File: src/rtl/hub_pkg.sv
// Shared hub constants and the port-id type used by the broadcast scheduler.
package hub_pkg;

  localparam int HUB_PORTS  = 4;
  localparam int HUB_DATA_W = 8;

  typedef logic [1:0] port_id_t;

  // Next port in round-robin order; the 2-bit width gives the 3->0 wrap for free.
  function automatic port_id_t port_next(input port_id_t p);
    return p + 2'd1;
  endfunction

endpackage

File: src/rtl/hub_port_fifo.sv
// Per-port sync FIFO: zero-latency head, one write and one read per cycle.
// Caller gates push against full (a same-edge pop frees the slot); pop is only issued when non-empty.
module hub_port_fifo
  import hub_pkg::*;
#(
  parameter int DATA_W = HUB_DATA_W,
  parameter int DEPTH  = 4
) (
  input  logic              clk,
  input  logic              reset,
  input  logic              push,
  input  logic              pop,
  input  logic [DATA_W-1:0] push_dat,
  output logic              full,
  output logic              empty,
  output logic [DATA_W-1:0] head
);

  localparam int AW = $clog2(DEPTH);
  localparam int CW = AW + 1;

  logic [DATA_W-1:0] mem_q [DEPTH];
  logic [DATA_W-1:0] mem_d [DEPTH];
  logic [AW-1:0]     wr_ptr_q, wr_ptr_d;
  logic [AW-1:0]     rd_ptr_q, rd_ptr_d;
  logic [CW-1:0]     count_q, count_d;

  assign full  = (count_q == CW'(DEPTH));
  assign empty = (count_q == '0);
  assign head  = mem_q[rd_ptr_q];

  always_comb begin
    mem_d    = mem_q;
    wr_ptr_d = wr_ptr_q;
    rd_ptr_d = rd_ptr_q;
    count_d  = count_q;
    if (push) begin
      mem_d[wr_ptr_q] = push_dat;
      wr_ptr_d        = wr_ptr_q + 1'b1;
    end
    if (pop) begin
      rd_ptr_d = rd_ptr_q + 1'b1;
    end
    case ({push, pop})
      2'b10:   count_d = count_q + 1'b1;
      2'b01:   count_d = count_q - 1'b1;
      default: count_d = count_q;
    endcase
  end

  always_ff @(posedge clk) begin
    if (reset) begin
      for (int i = 0; i < DEPTH; i++) begin
        mem_q[i] <= '0;
      end
      wr_ptr_q <= '0;
      rd_ptr_q <= '0;
      count_q  <= '0;
    end else begin
      mem_q    <= mem_d;
      wr_ptr_q <= wr_ptr_d;
      rd_ptr_q <= rd_ptr_d;
      count_q  <= count_d;
    end
  end

endmodule

File: src/rtl/hub_rr_scheduler.sv
// Round-robin broadcast of one buffered byte per cycle to all ports but its source; >=1 cycle push-to-output.
// No backpressure upstream: a byte hitting a full FIFO that is not popped that edge is discarded and flagged on drop_i.
module hub_rr_scheduler
  import hub_pkg::*;
#(
  parameter int DATA_W     = HUB_DATA_W,
  parameter int FIFO_DEPTH = 4
) (
  input  logic              clk,
  input  logic              reset,
  input  logic [DATA_W-1:0] din0,
  input  logic [DATA_W-1:0] din1,
  input  logic [DATA_W-1:0] din2,
  input  logic [DATA_W-1:0] din3,
  input  logic              inv0,
  input  logic              inv1,
  input  logic              inv2,
  input  logic              inv3,
  output logic [DATA_W-1:0] dout0,
  output logic [DATA_W-1:0] dout1,
  output logic [DATA_W-1:0] dout2,
  output logic [DATA_W-1:0] dout3,
  output logic              outv0,
  output logic              outv1,
  output logic              outv2,
  output logic              outv3,
  output logic              drop0,
  output logic              drop1,
  output logic              drop2,
  output logic              drop3,
  output logic              gnt_v,
  output logic [1:0]        gnt_id
);

  logic [DATA_W-1:0]    din_vec  [HUB_PORTS];
  logic [DATA_W-1:0]    head_vec [HUB_PORTS];
  logic [HUB_PORTS-1:0] inv_vec;
  logic [HUB_PORTS-1:0] full_vec;
  logic [HUB_PORTS-1:0] empty_vec;
  logic [HUB_PORTS-1:0] pop_vec;
  logic [HUB_PORTS-1:0] push_ok;

  logic     win_vld;
  port_id_t win_id;
  port_id_t scan_id;

  logic [DATA_W-1:0]    dout_q [HUB_PORTS];
  logic [DATA_W-1:0]    dout_d [HUB_PORTS];
  logic [HUB_PORTS-1:0] outv_q, outv_d;
  logic [HUB_PORTS-1:0] drop_q, drop_d;
  logic                 gnt_v_q, gnt_v_d;
  port_id_t             gnt_id_q, gnt_id_d;
  port_id_t             rr_ptr_q, rr_ptr_d;

  assign din_vec[0] = din0;
  assign din_vec[1] = din1;
  assign din_vec[2] = din2;
  assign din_vec[3] = din3;
  assign inv_vec    = {inv3, inv2, inv1, inv0};

  for (genvar i = 0; i < HUB_PORTS; i++) begin : g_fifo
    hub_port_fifo #(
      .DATA_W (DATA_W),
      .DEPTH  (FIFO_DEPTH)
    ) u_fifo (
      .clk      (clk),
      .reset    (reset),
      .push     (push_ok[i]),
      .pop      (pop_vec[i]),
      .push_dat (din_vec[i]),
      .full     (full_vec[i]),
      .empty    (empty_vec[i]),
      .head     (head_vec[i])
    );
  end

  // Scan farthest-first so the port nearest rr_ptr overwrites and wins.
  always_comb begin
    win_vld = 1'b0;
    win_id  = rr_ptr_q;
    scan_id = '0;
    for (int k = HUB_PORTS - 1; k >= 0; k--) begin
      scan_id = rr_ptr_q + port_id_t'(k);
      if (!empty_vec[scan_id]) begin
        win_vld = 1'b1;
        win_id  = scan_id;
      end
    end
  end

  always_comb begin
    pop_vec = '0;
    if (win_vld) begin
      pop_vec[win_id] = 1'b1;
    end
    push_ok = inv_vec & (~full_vec | pop_vec);
    drop_d  = inv_vec & full_vec & ~pop_vec;
    for (int j = 0; j < HUB_PORTS; j++) begin
      outv_d[j] = win_vld && (win_id != port_id_t'(j));
      dout_d[j] = outv_d[j] ? head_vec[win_id] : '0;
    end
    gnt_v_d  = win_vld;
    gnt_id_d = win_vld ? win_id : gnt_id_q;
    rr_ptr_d = win_vld ? port_next(win_id) : rr_ptr_q;
  end

  always_ff @(posedge clk) begin
    if (reset) begin
      for (int j = 0; j < HUB_PORTS; j++) begin
        dout_q[j] <= '0;
      end
      outv_q   <= '0;
      drop_q   <= '0;
      gnt_v_q  <= 1'b0;
      gnt_id_q <= '0;
      rr_ptr_q <= '0;
    end else begin
      dout_q   <= dout_d;
      outv_q   <= outv_d;
      drop_q   <= drop_d;
      gnt_v_q  <= gnt_v_d;
      gnt_id_q <= gnt_id_d;
      rr_ptr_q <= rr_ptr_d;
    end
  end

  assign dout0  = dout_q[0];
  assign dout1  = dout_q[1];
  assign dout2  = dout_q[2];
  assign dout3  = dout_q[3];
  assign outv0  = outv_q[0];
  assign outv1  = outv_q[1];
  assign outv2  = outv_q[2];
  assign outv3  = outv_q[3];
  assign drop0  = drop_q[0];
  assign drop1  = drop_q[1];
  assign drop2  = drop_q[2];
  assign drop3  = drop_q[3];
  assign gnt_v  = gnt_v_q;
  assign gnt_id = gnt_id_q;

endmodule

File: config.mk
export PLATFORM = asap7
export DESIGN_NAME = hub_rr_scheduler
export DESIGN_NICKNAME = d
export VERILOG_FILES = /design/src/rtl/hub_pkg.sv /design/src/rtl/hub_port_fifo.sv /design/src/rtl/hub_rr_scheduler.sv
export SDC_FILE = /design/constraint.sdc
export NUM_CORES = 1
export LEC_CHECK = 0
export BUFFER_PORTS_ARGS = -buffer_cell BUFx2_ASAP7_75t_R
export CAP_MARGIN = 30
export CORE_UTILIZATION = 65
export CORNER = TC
export CTS_CLUSTER_DIAMETER = 8
export CTS_CLUSTER_SIZE = 25
export DETAILED_ROUTE_END_ITERATION = 16
export PLACE_DENSITY = 0.87
export SYNTH_ARGS = -nofsm -noshare
export SYNTH_HDL_FRONTEND = slang
export SYNTH_HIERARCHICAL = 1
export SYNTH_MINIMUM_KEEP_SIZE = 0
export SYNTH_SLANG_ARGS = --single-unit
File: constraint.sdc
# times in ps, capacitances in fF
create_clock -name clk -period 1075 [get_ports clk]
set_clock_uncertainty 10 [all_clocks]
set_input_delay 0 -clock clk [delete_from_list [all_inputs] [get_ports clk]]
set_output_delay 0 -clock clk [all_outputs]
set_load 1 [all_outputs]
* Word-level counts from Yosys, hierarchy flattened *
Cells that the tools add are included.
Widths: inputs -> output; s select.

storage, ports and cells
  logic and storage cells = 182
  latch bits = 0
  memories kept = 0
  output and inout port bits = 43
  bits in registers = 201
  bits in writable memories = 0
  bits of input ports = 38
  bits in read-only memories = 0

cells by class
  $add $sub $neg = 20
  $lt $le $gt $ge = 19
  shift-type cells = 0
  muxes and demuxes = 50
  multiply operators = 0
  equal/unequal tests = 15
  reductions and logical operators = 22
  bitwise logic cells = 19
  divide/modulo/power cells = 0

operators with widths
  kind                 number
  $bwmux 32            4
  $mux 8               14
  $bmux 8 s2           5
  $demux 8 s2          4
  $ge 3x3->1 const B   9
  $not 2->3            9
  $pmux 3 s2           4
  $add 2x1->2 const B  10
  $lt 2x3->1 const B   5
  $add 3x1->3 const B  4
  $and 4x4->4          3
  $eq 3x3->1 const B   4
  $logic_not 3->1      4
  $lt 3x1->1 const B   4
  $sub 3x1->3 const B  4
  $reduce_bool 2->1    5
  $logic_and 1x1->1    9
  $mux 1               9
  $bmux 1 s2           4
  $eq 2x1->1 const B   4
  $eq 2x2->1 const B   4
  $mux 2               4
  $not 4->4            2
  $reduce_or 2->1      4
  other kinds (8)      13

* Logic depth before layout (Yosys ltp) *
Gate-level depths: netlist of run 1.

  word-level depth = 16
  mapped depth = 13
  gate-level depth less buffers = 10

* By module *
Netlist of run 1, hierarchy kept.

by module, submodules not included
  module            times used  seq. area each (µm²)  cells an instance  area each (µm²)
  hub_port_fifo     4           11.372                214                28.241
  hub_rr_scheduler  1           13.122                241                30.647

* Least setup slack after synthesis of run 1 *
OpenSTA, ideal clock, no wires.

  path type = flip-flop to flip-flop
  from = register g_fifo[2].u_fifo.count_q[1]
  to = register g_fifo[1].u_fifo/mem_q[6] in the netlist's numbering
  required time = 1044.9 ps
  period minus slack after synthesis = 422.6 ps
  buffers on the path = 3
  cell stages (with the launch flop) = 14
  setup time = 20.1 ps
  data arrival time = 392.5 ps
  setup slack = 652.4 ps
  cell sequence = DFFHQNx1 -> AND3x1 -> BUFx12f -> NOR2x1 -> OA21x2 -> OR3x1 -> INVx1 -> OA21x2 -> INVx4 -> OR3x1 -> BUFx6f -> BUFx12f -> NAND2x1 -> OA211x2

between the ends
  longest elaborated chain between the ends = 14
  elaborated cells between the ends (all ways) = 25
  those cells by class = order compare: 2; mux: 19; bitwise: 2; reduce/logical: 2

RTL lines
  element                                                                line                    source
  start: declaration                                                     hub_port_fifo.sv:26     logic [CW-1:0] count_q, count_d;
  start signal: assignment                                               hub_port_fifo.sv:63     count_q <= count_d;
  $logic_not 3->1 *                                                      hub_port_fifo.sv:29     assign empty = (count_q == '0);
  named net empty_vec[2]                                                 hub_rr_scheduler.sv:39  logic [HUB_PORTS-1:0] empty_vec;
  $bmux 1 s2                                                             hub_rr_scheduler.sv:84  if (!empty_vec[scan_id]) begin
  $mux 1 (implied by the code)                                           hub_rr_scheduler.sv:84
  $mux 2 (4 in a row)                                                    hub_rr_scheduler.sv:84
  $lt 2x3->1 (implied by the code) / $ge 2x1->1 (equally long branches)  hub_rr_scheduler.sv:94  pop_vec[win_id] = 1'b1;
  $logic_and 1x1->1 (implied by the code)                                hub_rr_scheduler.sv:94
  $mux 1 (implied by the code)                                           hub_rr_scheduler.sv:94
  $demux 1 s2                                                            hub_rr_scheduler.sv:94
  $mux 4 *                                                               hub_rr_scheduler.sv:93  if (win_vld) begin
  named net pop_vec[1]                                                   hub_rr_scheduler.sv:40  logic [HUB_PORTS-1:0] pop_vec;
  $or 4x4->4 *                                                           hub_rr_scheduler.sv:96  push_ok = inv_vec & (~full_vec | pop_vec);
  $and 4x4->4 *                                                          hub_rr_scheduler.sv:96
  named net push_ok[1]                                                   hub_rr_scheduler.sv:41  logic [HUB_PORTS-1:0] push_ok;
  end signal: assignment                                                 hub_port_fifo.sv:60     mem_q <= mem_d;
  end: declaration                                                       hub_port_fifo.sv:22     logic [DATA_W-1:0] mem_q [DEPTH];

Mark *: on every way through the listed nets, which the timed path passes. The rest lies on a longest branch. The select of a mux whose other input is x is not followed.
A chain may end at the register's enable or synchronous reset.

* Final worst setup path of run 1 *
  from = register rr_ptr_q[1]
  to = register g_fifo[1].u_fifo/mem_q[7] in the netlist's numbering

between the ends
  longest elaborated chain between the ends = 14
  elaborated cells between the ends (all ways) = 27
  those cells by class = add/sub: 3; order compare: 2; mux: 19; bitwise: 2; reduce/logical: 1

RTL lines
  element                                                                line                     source
  start: declaration                                                     hub_rr_scheduler.sv:53   port_id_t rr_ptr_q, rr_ptr_d;
  start signal: assignment                                               hub_rr_scheduler.sv:123  rr_ptr_q <= rr_ptr_d;
  $add 2x2->2                                                            hub_rr_scheduler.sv:83   scan_id = rr_ptr_q + port_id_t'(k);
  $bmux 1 s2                                                             hub_rr_scheduler.sv:84
  $mux 1 (implied by the code)                                           hub_rr_scheduler.sv:84
  $mux 2 (4 in a row)                                                    hub_rr_scheduler.sv:84
  $lt 2x3->1 (implied by the code) / $ge 2x1->1 (equally long branches)  hub_rr_scheduler.sv:94
  $logic_and 1x1->1 (implied by the code)                                hub_rr_scheduler.sv:94
  $mux 1 (implied by the code)                                           hub_rr_scheduler.sv:94
  $demux 1 s2                                                            hub_rr_scheduler.sv:94
  $mux 4 *                                                               hub_rr_scheduler.sv:93
  named net pop_vec[1]                                                   hub_rr_scheduler.sv:40
  $or 4x4->4 *                                                           hub_rr_scheduler.sv:96
  $and 4x4->4 *                                                          hub_rr_scheduler.sv:96
  named net push_ok[1]                                                   hub_rr_scheduler.sv:41

Marks and branches as above.

==> reports/qor.txt, run 1 <==
Largest cells by area after synthesis = DFFHQNx1 41%, OA211x2 13%, NAND2x1 10%, AO21x1 4.6%, INVx1 4.4%
CTS tree = done
Area growth from synthesis to layout = 10.85%
Outcome = finished, final reports clean
Total via count in the routed design = 9919
DIE AREA = 284.4 um2
Final hold violation count = 0
Setup violators final = 0
Root Driver = BUFx4
Aggregate global-route resource usage = 0.1068
Post-synthesis average cell area = 0.1309 um2
Die height = 16.86 um
Number of global-route vias before repair = 8905
CORE AREA = 215.7 um2
Floorplan row count = 54
Critical Path Fanout Max = 28
Type of element launching the critical path = flop
Post-synthesis cell area = 143.6 um2
Initial drt markers = 325
Routability cong. = 0.5472
Logic depth of the worst register-to-register path = 10
Cell with the largest stage delay on the worst path = DFFHQNx1
Half-perimeter wire length after detailed placement = 1599 um
Number of clock buffers inserted by TritonCTS = 13
Number of fill cells = 1037
Synthesized netlist cell count = 1097
TritonCTS sink count = 201
Pin count of the biggest net entering global routing = 40
Worst flop-to-flop path endpoint = g_fifo[1].u_fifo/mem_q[7]$_SDFFE_PP0P_
Clk slew on worst S/H paths = 27 ps
Total I/O pin count = 81
Drt drc = 0
Final TNS setup = 0 ps
Die span in x = 16.86 um
Library cell occupying the most area in the post-synthesis netlist = DFFHQNx1
Number of distinct standard cells referenced by the synthesized netlist = 37
Hold Path Class = in -> reg
Crit path launch = rr_ptr_q[1]$_SDFFE_PP0P_
Starting Density = 0.6657
Wire length of the first global-routing pass = 4142 um
Clock insertion delay at the later pin of the skew report = 89 ps
Proportion of layout cells with a drive suffix above 1 = 0.4262
Signal arrival time at the worst endpoint = 592 ps
Placed cell area = 142.0 um2
Required time of the critical path = 1141 ps
Cells traversed along the worst timing path = INVx1 -> OA21x2 -> OR3x1 -> INVx1 -> OA21x2 -> INVx4 -> OR3x1 -> NAND2x1 -> OA211x2 -> BUFx2
Max transition margin = 0.3176
Max Clock Freq = 1904 MHz
Utilization of the core after routing = 0.7380
Main flop type after synthesis = DFFHQNx1
Crit path time final = 525.2 ps
Inst Count DP = 1206
Setup crit end kind = flop
Post CTS Setup Buffer Count = 0
Worst-case register-to-register setup slack = 550 ps
Most frequent cell after synthesis = DFFHQNx1
Seq cells post-synth = 201
Cell count along the critical path = 10
Maximum root-to-sink buffer count = 3
Synth Warn # = 36
Via-per-instance ratio = 7.010
Worst-Margin Slew = 218.4 ps
Hold buffer count at CTS = 186
Post-route cell area = 159.2 um2
Per-cell routed wire length = 1.792 um
Reg2Reg Launch Point = rr_ptr_q[1]$_SDFFE_PP0P_
Number of H-tree levels = 1
Register area share after synthesis = 0.4081
Critical path's top delay family = flip-flops
Non-filler cells in the finished layout = 1415
Antenna fix cells = 0
Category of the most critical setup path = reg -> reg
CP Capture Point = g_fifo[1].u_fifo/mem_q[7]$_SDFFE_PP0P_
Post-detailed-route count of antenna-violating nets = 0
Final period util = 0.4886
Static Leakage = 142.6 nW
Cts repair resizes = 0
Aggregate routed wire length = 2535 um
Commonest cells post-synth = 201 x DFFHQNx1, 170 x NAND2x1, 161 x OA211x2, 145 x INVx1, 76 x AO21x1
Power density cells = 5738 mW/mm2
Count of pins over their slew limit = 0
Synthesized netlist net count = 1135
Peak supply drop = 2863 uV
Initial DRT Pass Iterations = 4
Number of violations of the max-capacitance limit = 0
Congestion Overflow GR = 0
Unrepaired setup endpoints after global routing = no
Ys async rst share = 0
PortBufs = 80
Fraction of synthesized cell area taken by the top area cell type = 0.4081
Buffers & Inverters on Critical Path = 4
Critical path's largest stage delay = 137 ps
Net total in the final layout = 1340
## sequential cells by signal, summed over array words and instances (netlist names), 8 cells and up
register / cells
dout0: 8
dout1: 8
dout2: 8
dout3: 8
g_fifo.u_fifo/count_q: 12
g_fifo.u_fifo/mem_q: 128
g_fifo.u_fifo/rd_ptr_q: 8
g_fifo.u_fifo/wr_ptr_q: 8
## worst min-delay path by stage
stage,slack (ps),cells past startpoint,start,end
final,3,6,din1[4],g_fifo[1].u_fifo/mem_q[28]$_SDFFE_PP0P_
after detailed placement,13,2,inv0,drop_q[0]$_SDFF_PP0_
after floorplan,-15,1,reset,g_fifo[0].u_fifo/wr_ptr_q[0]$_SDFFE_PP0P_
after global placement,14,2,inv0,drop_q[0]$_SDFF_PP0_
after CTS,0.2,6,din2[6],g_fifo[2].u_fifo/mem_q[14]$_SDFFE_PP0P_
after global routing,0.02,6,din3[5],g_fifo[3].u_fifo/mem_q[21]$_SDFFE_PP0P_
## power breakdown
part           leakage, nW  switching [mW]  internal, mW  total (mW)
clock                 4.42          0.0690        0.0571       0.126
sequential            44.8          0.0329         0.295       0.328
combinational         93.5           0.246         0.213       0.459
total                  143           0.348         0.566       0.914
## worst register-to-register path: cells and delay by family, from the launching register on
family / cells / stage delay, ps
and+or+nand+nor: 3 / 140
DFF: 1 / 137
buffers and inverters: 4 / 119
AOI/OAI and AO/OA: 3 / 109
## per-stage QoR
stage | hold WS (ps) | worst slack [ps] | power (mW)
after floorplan | -15.29 | 652.4 | 0.7600
after global placement | 14.42 | 584.5 | 0.7729
after detailed placement | 13.01 | 572.1 | 0.7793
after CTS | 0.2047 | 559.1 | 0.9114
after global routing | 0.01540 | 535.1 | 0.9459
final | 3.219 | 549.8 | 0.9135
## cell families (layout without fill, tap and decap cells)
kind of cell    Yosys count  count (layout)  share of synthesized area
buf+inv                 235             445                     0.1244
flops                   201             201                     0.4081
compound gates          316             316                     0.2428
xor+xnor                 13              13                    0.01452
simple gates            332             332                     0.2102
## area by class of cell
type | instances | area, um2 | share of cell area
sequential | 201 | 58.61 | 0.3682
tap | 108 | 3.149 | 0.01978
inverter | 152 | 6.867 | 0.04314
timing repair buffer | 273 | 19.96 | 0.1254
clock buffer | 19 | 3.120 | 0.01960
multi-input combinational | 661 | 67.14 | 0.4217
clock inverter | 1 | 0.3499 | 0.002198
## per-layer routing
layer / vias up / track usage / wire length, um
M5: 0 / 0.01693 / 57
M7: - / 0 / 0
M1: 4096 / - / -
M4: 52 / 0.02313 / 244
M6: 0 / 0 / 0
M3: 520 / 0.2209 / 1266
M2: 5251 / 0.2566 / 966
## cells in the final DEF (no fill, tap or decap), types with 2 or more instances in the layout
master / n
AO22x2: 2
BUFx8: 10
OA21x2: 37
INVx4: 4
OR2x4: 4
BUFx3: 4
OAI21x1: 11
AND3x1: 57
BUFx2: 270
AND4x1: 7
OR3x1: 13
NAND2x2: 4
NAND2x1: 170
OR4x2: 8
AND2x2: 16
AOI21x1: 6
INVx2: 3
NOR3x1: 4
INVx1: 145
NOR2x1: 38
BUFx4f: 3
BUFx4: 3
DFFHQNx1: 201
AO21x1: 76
OR2x2: 8
XNOR2x2: 13
AO221x1: 17
OA211x2: 161
(Power assumes the default switching activity.)
==> run 2: changes to the inputs <==
--- a/config.mk
+++ b/config.mk
@@ -7,12 +7,12 @@
 export LEC_CHECK = 0
 export BUFFER_PORTS_ARGS = -buffer_cell BUFx2_ASAP7_75t_R
 export CAP_MARGIN = 30
-export CORE_UTILIZATION = 65
+export CORE_UTILIZATION = 55
 export CORNER = TC
 export CTS_CLUSTER_DIAMETER = 8
 export CTS_CLUSTER_SIZE = 25
 export DETAILED_ROUTE_END_ITERATION = 16
-export PLACE_DENSITY = 0.87
+export PLACE_DENSITY = 0.79
 export SYNTH_ARGS = -nofsm -noshare
 export SYNTH_HDL_FRONTEND = slang
 export SYNTH_HIERARCHICAL = 1
==> constraint.sdc (replaced) <==
# times in ps, capacitances in fF
create_clock -name clk -period 480 [get_ports clk]
set_clock_uncertainty 10 [all_clocks]
set_input_delay 0 -clock clk [delete_from_list [all_inputs] [get_ports clk]]
set_output_delay 0 -clock clk [all_outputs]
set_load 1 [all_outputs]
==> reports/qor.txt, run 2 (synthesized netlist as in run 1, its figures left out) <==
Aggregate routed wire length = 2652 um
Net total in the final layout = 1357
Clock insertion delay at the later pin of the skew report = 90 ps
PnR Total Power = 2.087 mW
Number of flip-flops in the largest register = 128
Post-detailed-route count of antenna-violating nets = 0
Crit path time final = 467.4 ps
Placed cell area = 143.0 um2
Worst-Margin Slew = 223.4 ps
Final hold violation count = 0
Required time of the critical path = 546 ps
Utilization of the core after routing = 0.6302
Max transition margin = 0.3017
Inst Count DP = 1224
Number of violations of the max-capacitance limit = 0
Proportion of layout cells with a drive suffix above 1 = 0.4347
Unrepaired setup endpoints after global routing = no
Post CTS Setup Buffer Count = 0
Count of pins over their slew limit = 0
Final period util = 0.9738
Post-route cell area = 161.5 um2
Total via count in the routed design = 10180
Initial drt markers = 257
Critical Path Fanout Max = 16
Number of H-tree levels = 1
PortBufs = 80
Cell with the largest stage delay on the worst path = OR3x1
Power density cells = 12920 mW/mm2
Area growth from synthesis to layout = 12.49%
Die span in x = 18.16 um
Switching power = 0.7861 mW
Via-per-instance ratio = 7.057
Reg with most FFs = g_fifo.u_fifo/mem_q
Maximum root-to-sink buffer count = 3
Most frequent cells in the layout = 279 x BUFx2, 201 x DFFHQNx1, 170 x NAND2x1, 161 x OA211x2, 145 x INVx1
Die height = 18.16 um
Congestion Overflow GR = 0
Peak supply drop = 7624 uV
Reg2Reg Launch Point = g_fifo[0].u_fifo/count_q[1]$_SDFFE_PP0P_
Category of the most critical setup path = reg -> reg
Proportion of power drawn by the clock network = 0.153
Worst Slack Setup Final = 12.57 ps
Drt drc = 0
Root Driver = BUFx4
TritonCTS sink count = 201
Buffers & Inverters on Critical Path = 4
Floorplan row count = 59
Aggregate global-route resource usage = 0.09563
Setup violators final = 0
Clk slew on worst S/H paths = 28 ps
Starting Density = 0.5602
Number of clock buffers inserted by TritonCTS = 13
Routability cong. = 0.5571
Initial DRT Pass Iterations = 4
Switching part of the total power = 0.3766
Most common cell after layout, fill and taps aside = BUFx2
Setup WS pre-CTS = 20.13 ps
Pin count of the biggest net entering global routing = 40
Signal arrival time at the worst endpoint = 534 ps
Worst hold slack = 1.677 ps
Final TNS setup = 0 ps
Regs by FF count = g_fifo.u_fifo/mem_q (128), g_fifo.u_fifo/count_q (12)
Setup crit end kind = flop
Non-filler cells in the finished layout = 1443
Cells traversed along the worst timing path = AND3x1 -> INVx2 -> OA21x2 -> OR3x1 -> INVx1 -> OA21x2 -> INVx4 -> OR3x1 -> NAND2x1 -> OA211x2 -> BUFx2
Wire length of the first global-routing pass = 4268 um
HP Start = din2[3]
Per-cell routed wire length = 1.838 um
Max Clock Freq = 2139 MHz
Type of element launching the critical path = flop
CTS tree = done
Hold Path Class = in -> reg
Number of global-route vias before repair = 9248
Cell-internal power = 1.301 mW
Share of power burned in combinational logic = 0.498
Antenna fix cells = 0
Critical path's top delay family = simple AND/OR/NAND/NOR gates
Critical path's largest stage delay = 77 ps
Static Leakage = 145.6 nW
Crit path launch = g_fifo[0].u_fifo/count_q[1]$_SDFFE_PP0P_
Outcome = finished, final reports clean
Total I/O pin count = 81
Half-perimeter wire length after detailed placement = 1684 um
DIE AREA = 329.7 um2
CORE AREA = 256.3 um2
Reg power frac = 0.349
==> run 2: cell type report <==
type                    instances  area (um2)
fillers                      1345       94.80
multi-input cells             661       67.16
flip-flops and latches        201       58.61
repair buffers                290       21.37
inverters                     152       6.867
clock buffers                  18       3.558
well taps                     118       3.441
clock inverters                 3      0.5395
==> run 2: path summary, 6_finish.rpt <==
path | slack, ps | cells after the start | to
worst max-delay path | 13 | 11 | g_fifo[1].u_fifo/mem_q[17]$_SDFFE_PP0P_
worst min-delay path | 2 | 6 | g_fifo[2].u_fifo/mem_q[11]$_SDFFE_PP0P_
worst max register to register | 13 | 11 | g_fifo[1].u_fifo/mem_q[17]$_SDFFE_PP0P_
worst min register to register | 62 | 2 | g_fifo[2].u_fifo/wr_ptr_q[1]$_SDFFE_PP0P_
==> run 2: timing repair <==
item | CTS | global route
gates resized for setup | 0 | 1
setup endpoints to repair | 0 | 4
hold buffers | 185 | 13
hold endpoints to repair | 174 | 29
==> run 2: power by group through the flow <==
stage / clock network [mW] / logic (mW) / registers (mW)
after detailed placement: 0 / 0.998 / 0.750
after CTS: 0.320 / 1.03 / 0.728
after floorplan: 0 / 0.968 / 0.734
final: 0.320 / 1.04 / 0.728
after global placement: 0 / 0.986 / 0.749
after global routing: 0.334 / 1.09 / 0.733
==> run 2: tightest hold or removal path: stages <==
cell     delay, ps
BUFx2           15
BUFx2           17
BUFx2           17
BUFx2           17
BUFx2           20
OA211x2         31
==> run 2: layer usage <==
metal	global-route usage	vias up	share of wire	routed length [um]
M7	0	-	0	0
M6	0	0	0	0
M5	0.01476	0	0.018	49
M4	0.02148	49	0.095	253
M3	0.1916	550	0.47	1259
M2	0.2380	5453	0.41	1090
M1	-	4131	-	-
==> run 3: changes to the inputs <==
--- a/config.mk
+++ b/config.mk
@@ -12,6 +12,7 @@
 export CTS_CLUSTER_DIAMETER = 8
 export CTS_CLUSTER_SIZE = 25
 export DETAILED_ROUTE_END_ITERATION = 16
+export GPL_TIMING_DRIVEN = 0
 export PLACE_DENSITY = 0.79
 export SYNTH_ARGS = -nofsm -noshare
 export SYNTH_HDL_FRONTEND = slang
==> reports/qor.txt, run 3 (synthesized netlist as in run 1, its figures left out) <==
Outcome = finished, final reports clean
Post-detailed-route count of antenna-violating nets = 0
Unrepaired setup endpoints after global routing = no
Critical Path Fanout Max = 10
Congestion Overflow GR = 0
Proportion of layout cells with a drive suffix above 1 = 0.4685
Total I/O pin count = 81
Total via count in the routed design = 10650
DIE AREA = 329.7 um2
CTS tree = done
CP Capture Point = g_fifo[1].u_fifo/mem_q[14]$_SDFFE_PP0P_
Final period util = 0.9660
Final TNS setup = 0 ps
Aggregate routed wire length = 2919 um
Most frequent cells in the layout = 323 x BUFx2, 201 x DFFHQNx1, 170 x NAND2x1, 161 x OA211x2, 145 x INVx1
Wire length of the first global-routing pass = 4660 um
Reg2Reg Launch Point = g_fifo[2].u_fifo/count_q[1]$_SDFFE_PP0P_
Per-cell routed wire length = 1.909 um
Starting Density = 0.5602
Worst-case register-to-register setup slack = 16 ps
Cts repair resizes = 0
TritonCTS sink count = 201
PnR Total Power = 2.213 mW
Hold Path Class = in -> reg
Peak supply drop = 8214 uV
Regs by FF count = g_fifo.u_fifo/mem_q (128), g_fifo.u_fifo/count_q (12)
Most common cell after layout, fill and taps aside = BUFx2
Final hold violation count = 0
M3 WL post-DR = 1416 um
Number of flip-flops in the largest register = 128
Power density cells = 12760 mW/mm2
Inst Count DP = 1295
Crit path launch = g_fifo[2].u_fifo/count_q[1]$_SDFFE_PP0P_
Category of the most critical setup path = reg -> reg
Max Clock Freq = 2157 MHz
Non-filler cells in the finished layout = 1529
Clk slew on worst S/H paths = 27 ps
Number of H-tree levels = 1
Antenna fix cells = 0
Reg with most FFs = g_fifo.u_fifo/mem_q
Maximum root-to-sink buffer count = 3
Signal arrival time at the worst endpoint = 531 ps
Required time of the critical path = 547 ps
Initial DRT Pass Iterations = 4
Clock insertion delay at the later pin of the skew report = 91 ps
Pin count of the biggest net entering global routing = 26
M4 wire len = 291 um
Wire length the detailed router placed on M2 = 1156 um
Initial drt markers = 236
Setup violators final = 0
Via-per-instance ratio = 6.968
Aggregate global-route resource usage = 0.1066
Number of global-route vias before repair = 9669
Worst flop-to-flop path endpoint = g_fifo[1].u_fifo/mem_q[14]$_SDFFE_PP0P_
Static Leakage = 167.8 nW
Number of clock buffers inserted by TritonCTS = 14
Die span in x = 18.16 um
Worst-Margin Slew = 102.3 ps
Half-perimeter wire length after detailed placement = 1902 um
CORE AREA = 256.3 um2
Area growth from synthesis to layout = 20.78%
Drt drc = 0
PortBufs = 80
Count of pins over their slew limit = 0
Die height = 18.16 um
Crit path time final = 463.7 ps
Setup crit end kind = flop
Logic depth of the worst register-to-register path = 14
Root Driver = BUFx4
Routability cong. = 0.5630
Type of element launching the critical path = flop
Max transition margin = 0.6803
Net total in the final layout = 1441
Floorplan row count = 59
Number of violations of the max-capacitance limit = 0
[run 3: per-layer routing]
layer  vias up  share of wire  track usage
M7           -              0            0
M6           0              0            0
M5           0          0.019      0.01501
M4          65           0.10      0.02244
M3         605           0.49       0.2155
M2        5683           0.40       0.2660
M1        4301              -            -
[run 3: final cells by class]
class / instances / area [um2]
inverter: 152 / 6.867
sequential: 201 / 58.61
fill: 1267 / 82.89
buffer: 83 / 10.99
clock buffer: 18 / 3.485
timing repair buffer: 290 / 21.16
tap: 118 / 3.441
clock inverter: 6 / 1.764
multi-input combinational: 661 / 67.14
[run 3: worst min path at each step]
stage / slack [ps] / depth (start not counted) / startpoint / endpoint
2_1_floorplan: -15 / 1 / reset / g_fifo[0].u_fifo/wr_ptr_q[0]$_SDFFE_PP0P_
3_3_place_gp: 13 / 2 / inv1 / drop_q[1]$_SDFF_PP0_
3_5_place_dp: 12 / 2 / inv1 / drop_q[1]$_SDFF_PP0_
4_1_cts: 0.0009 / 6 / din1[3] / g_fifo[1].u_fifo/mem_q[3]$_SDFFE_PP0P_
5_1_grt: 0.07 / 8 / inv2 / drop_q[2]$_SDFF_PP0_
6_report: 3 / 8 / inv2 / drop_q[2]$_SDFF_PP0_
[run 3: metrics by stage]
step / hold slack, ps / utilization / setup WS (ps) / area [um2]
after CTS: 0.0008882 / 0.6740 / 16.01 / 172.8
after detailed placement: 12.09 / 0.5964 / 30.00 / 152.9
after global placement: 12.81 / 0.5964 / 29.70 / 152.9
final: 3.014 / 0.6767 / 16.32 / 173.5
after global routing: 0.06710 / 0.6767 / 2.493 / 173.5
after floorplan: -15.29 / - / 57.42 / 143.6
[run 3: critical path, stage by stage, from the launching register on]
cell and delay [ps]:
DFFHQNx1 71, AND3x1 45, BUFx12f 26, NOR2x1 15, OA21x2 26, OR3x1 35
INVx1 30, OA21x2 45, NAND2x2 15, OR2x2 27, BUFx6f 22, BUFx12f 21
NAND2x1 10, OA211x2 27, BUFx2 17
[run 3: report_power, final]
group	internal (mW)	switching (mW)
Clock	0.159	0.181
Sequential	0.660	0.0576
Combinational	0.567	0.587
Total	1.39	0.826
[run 3: repair_timing]
action / CTS / global route
setup buffers: 0 / 1
hold endpoints to repair: 168 / 13
hold buffers: 201 / 8
setup endpoints to repair: 0 / 1
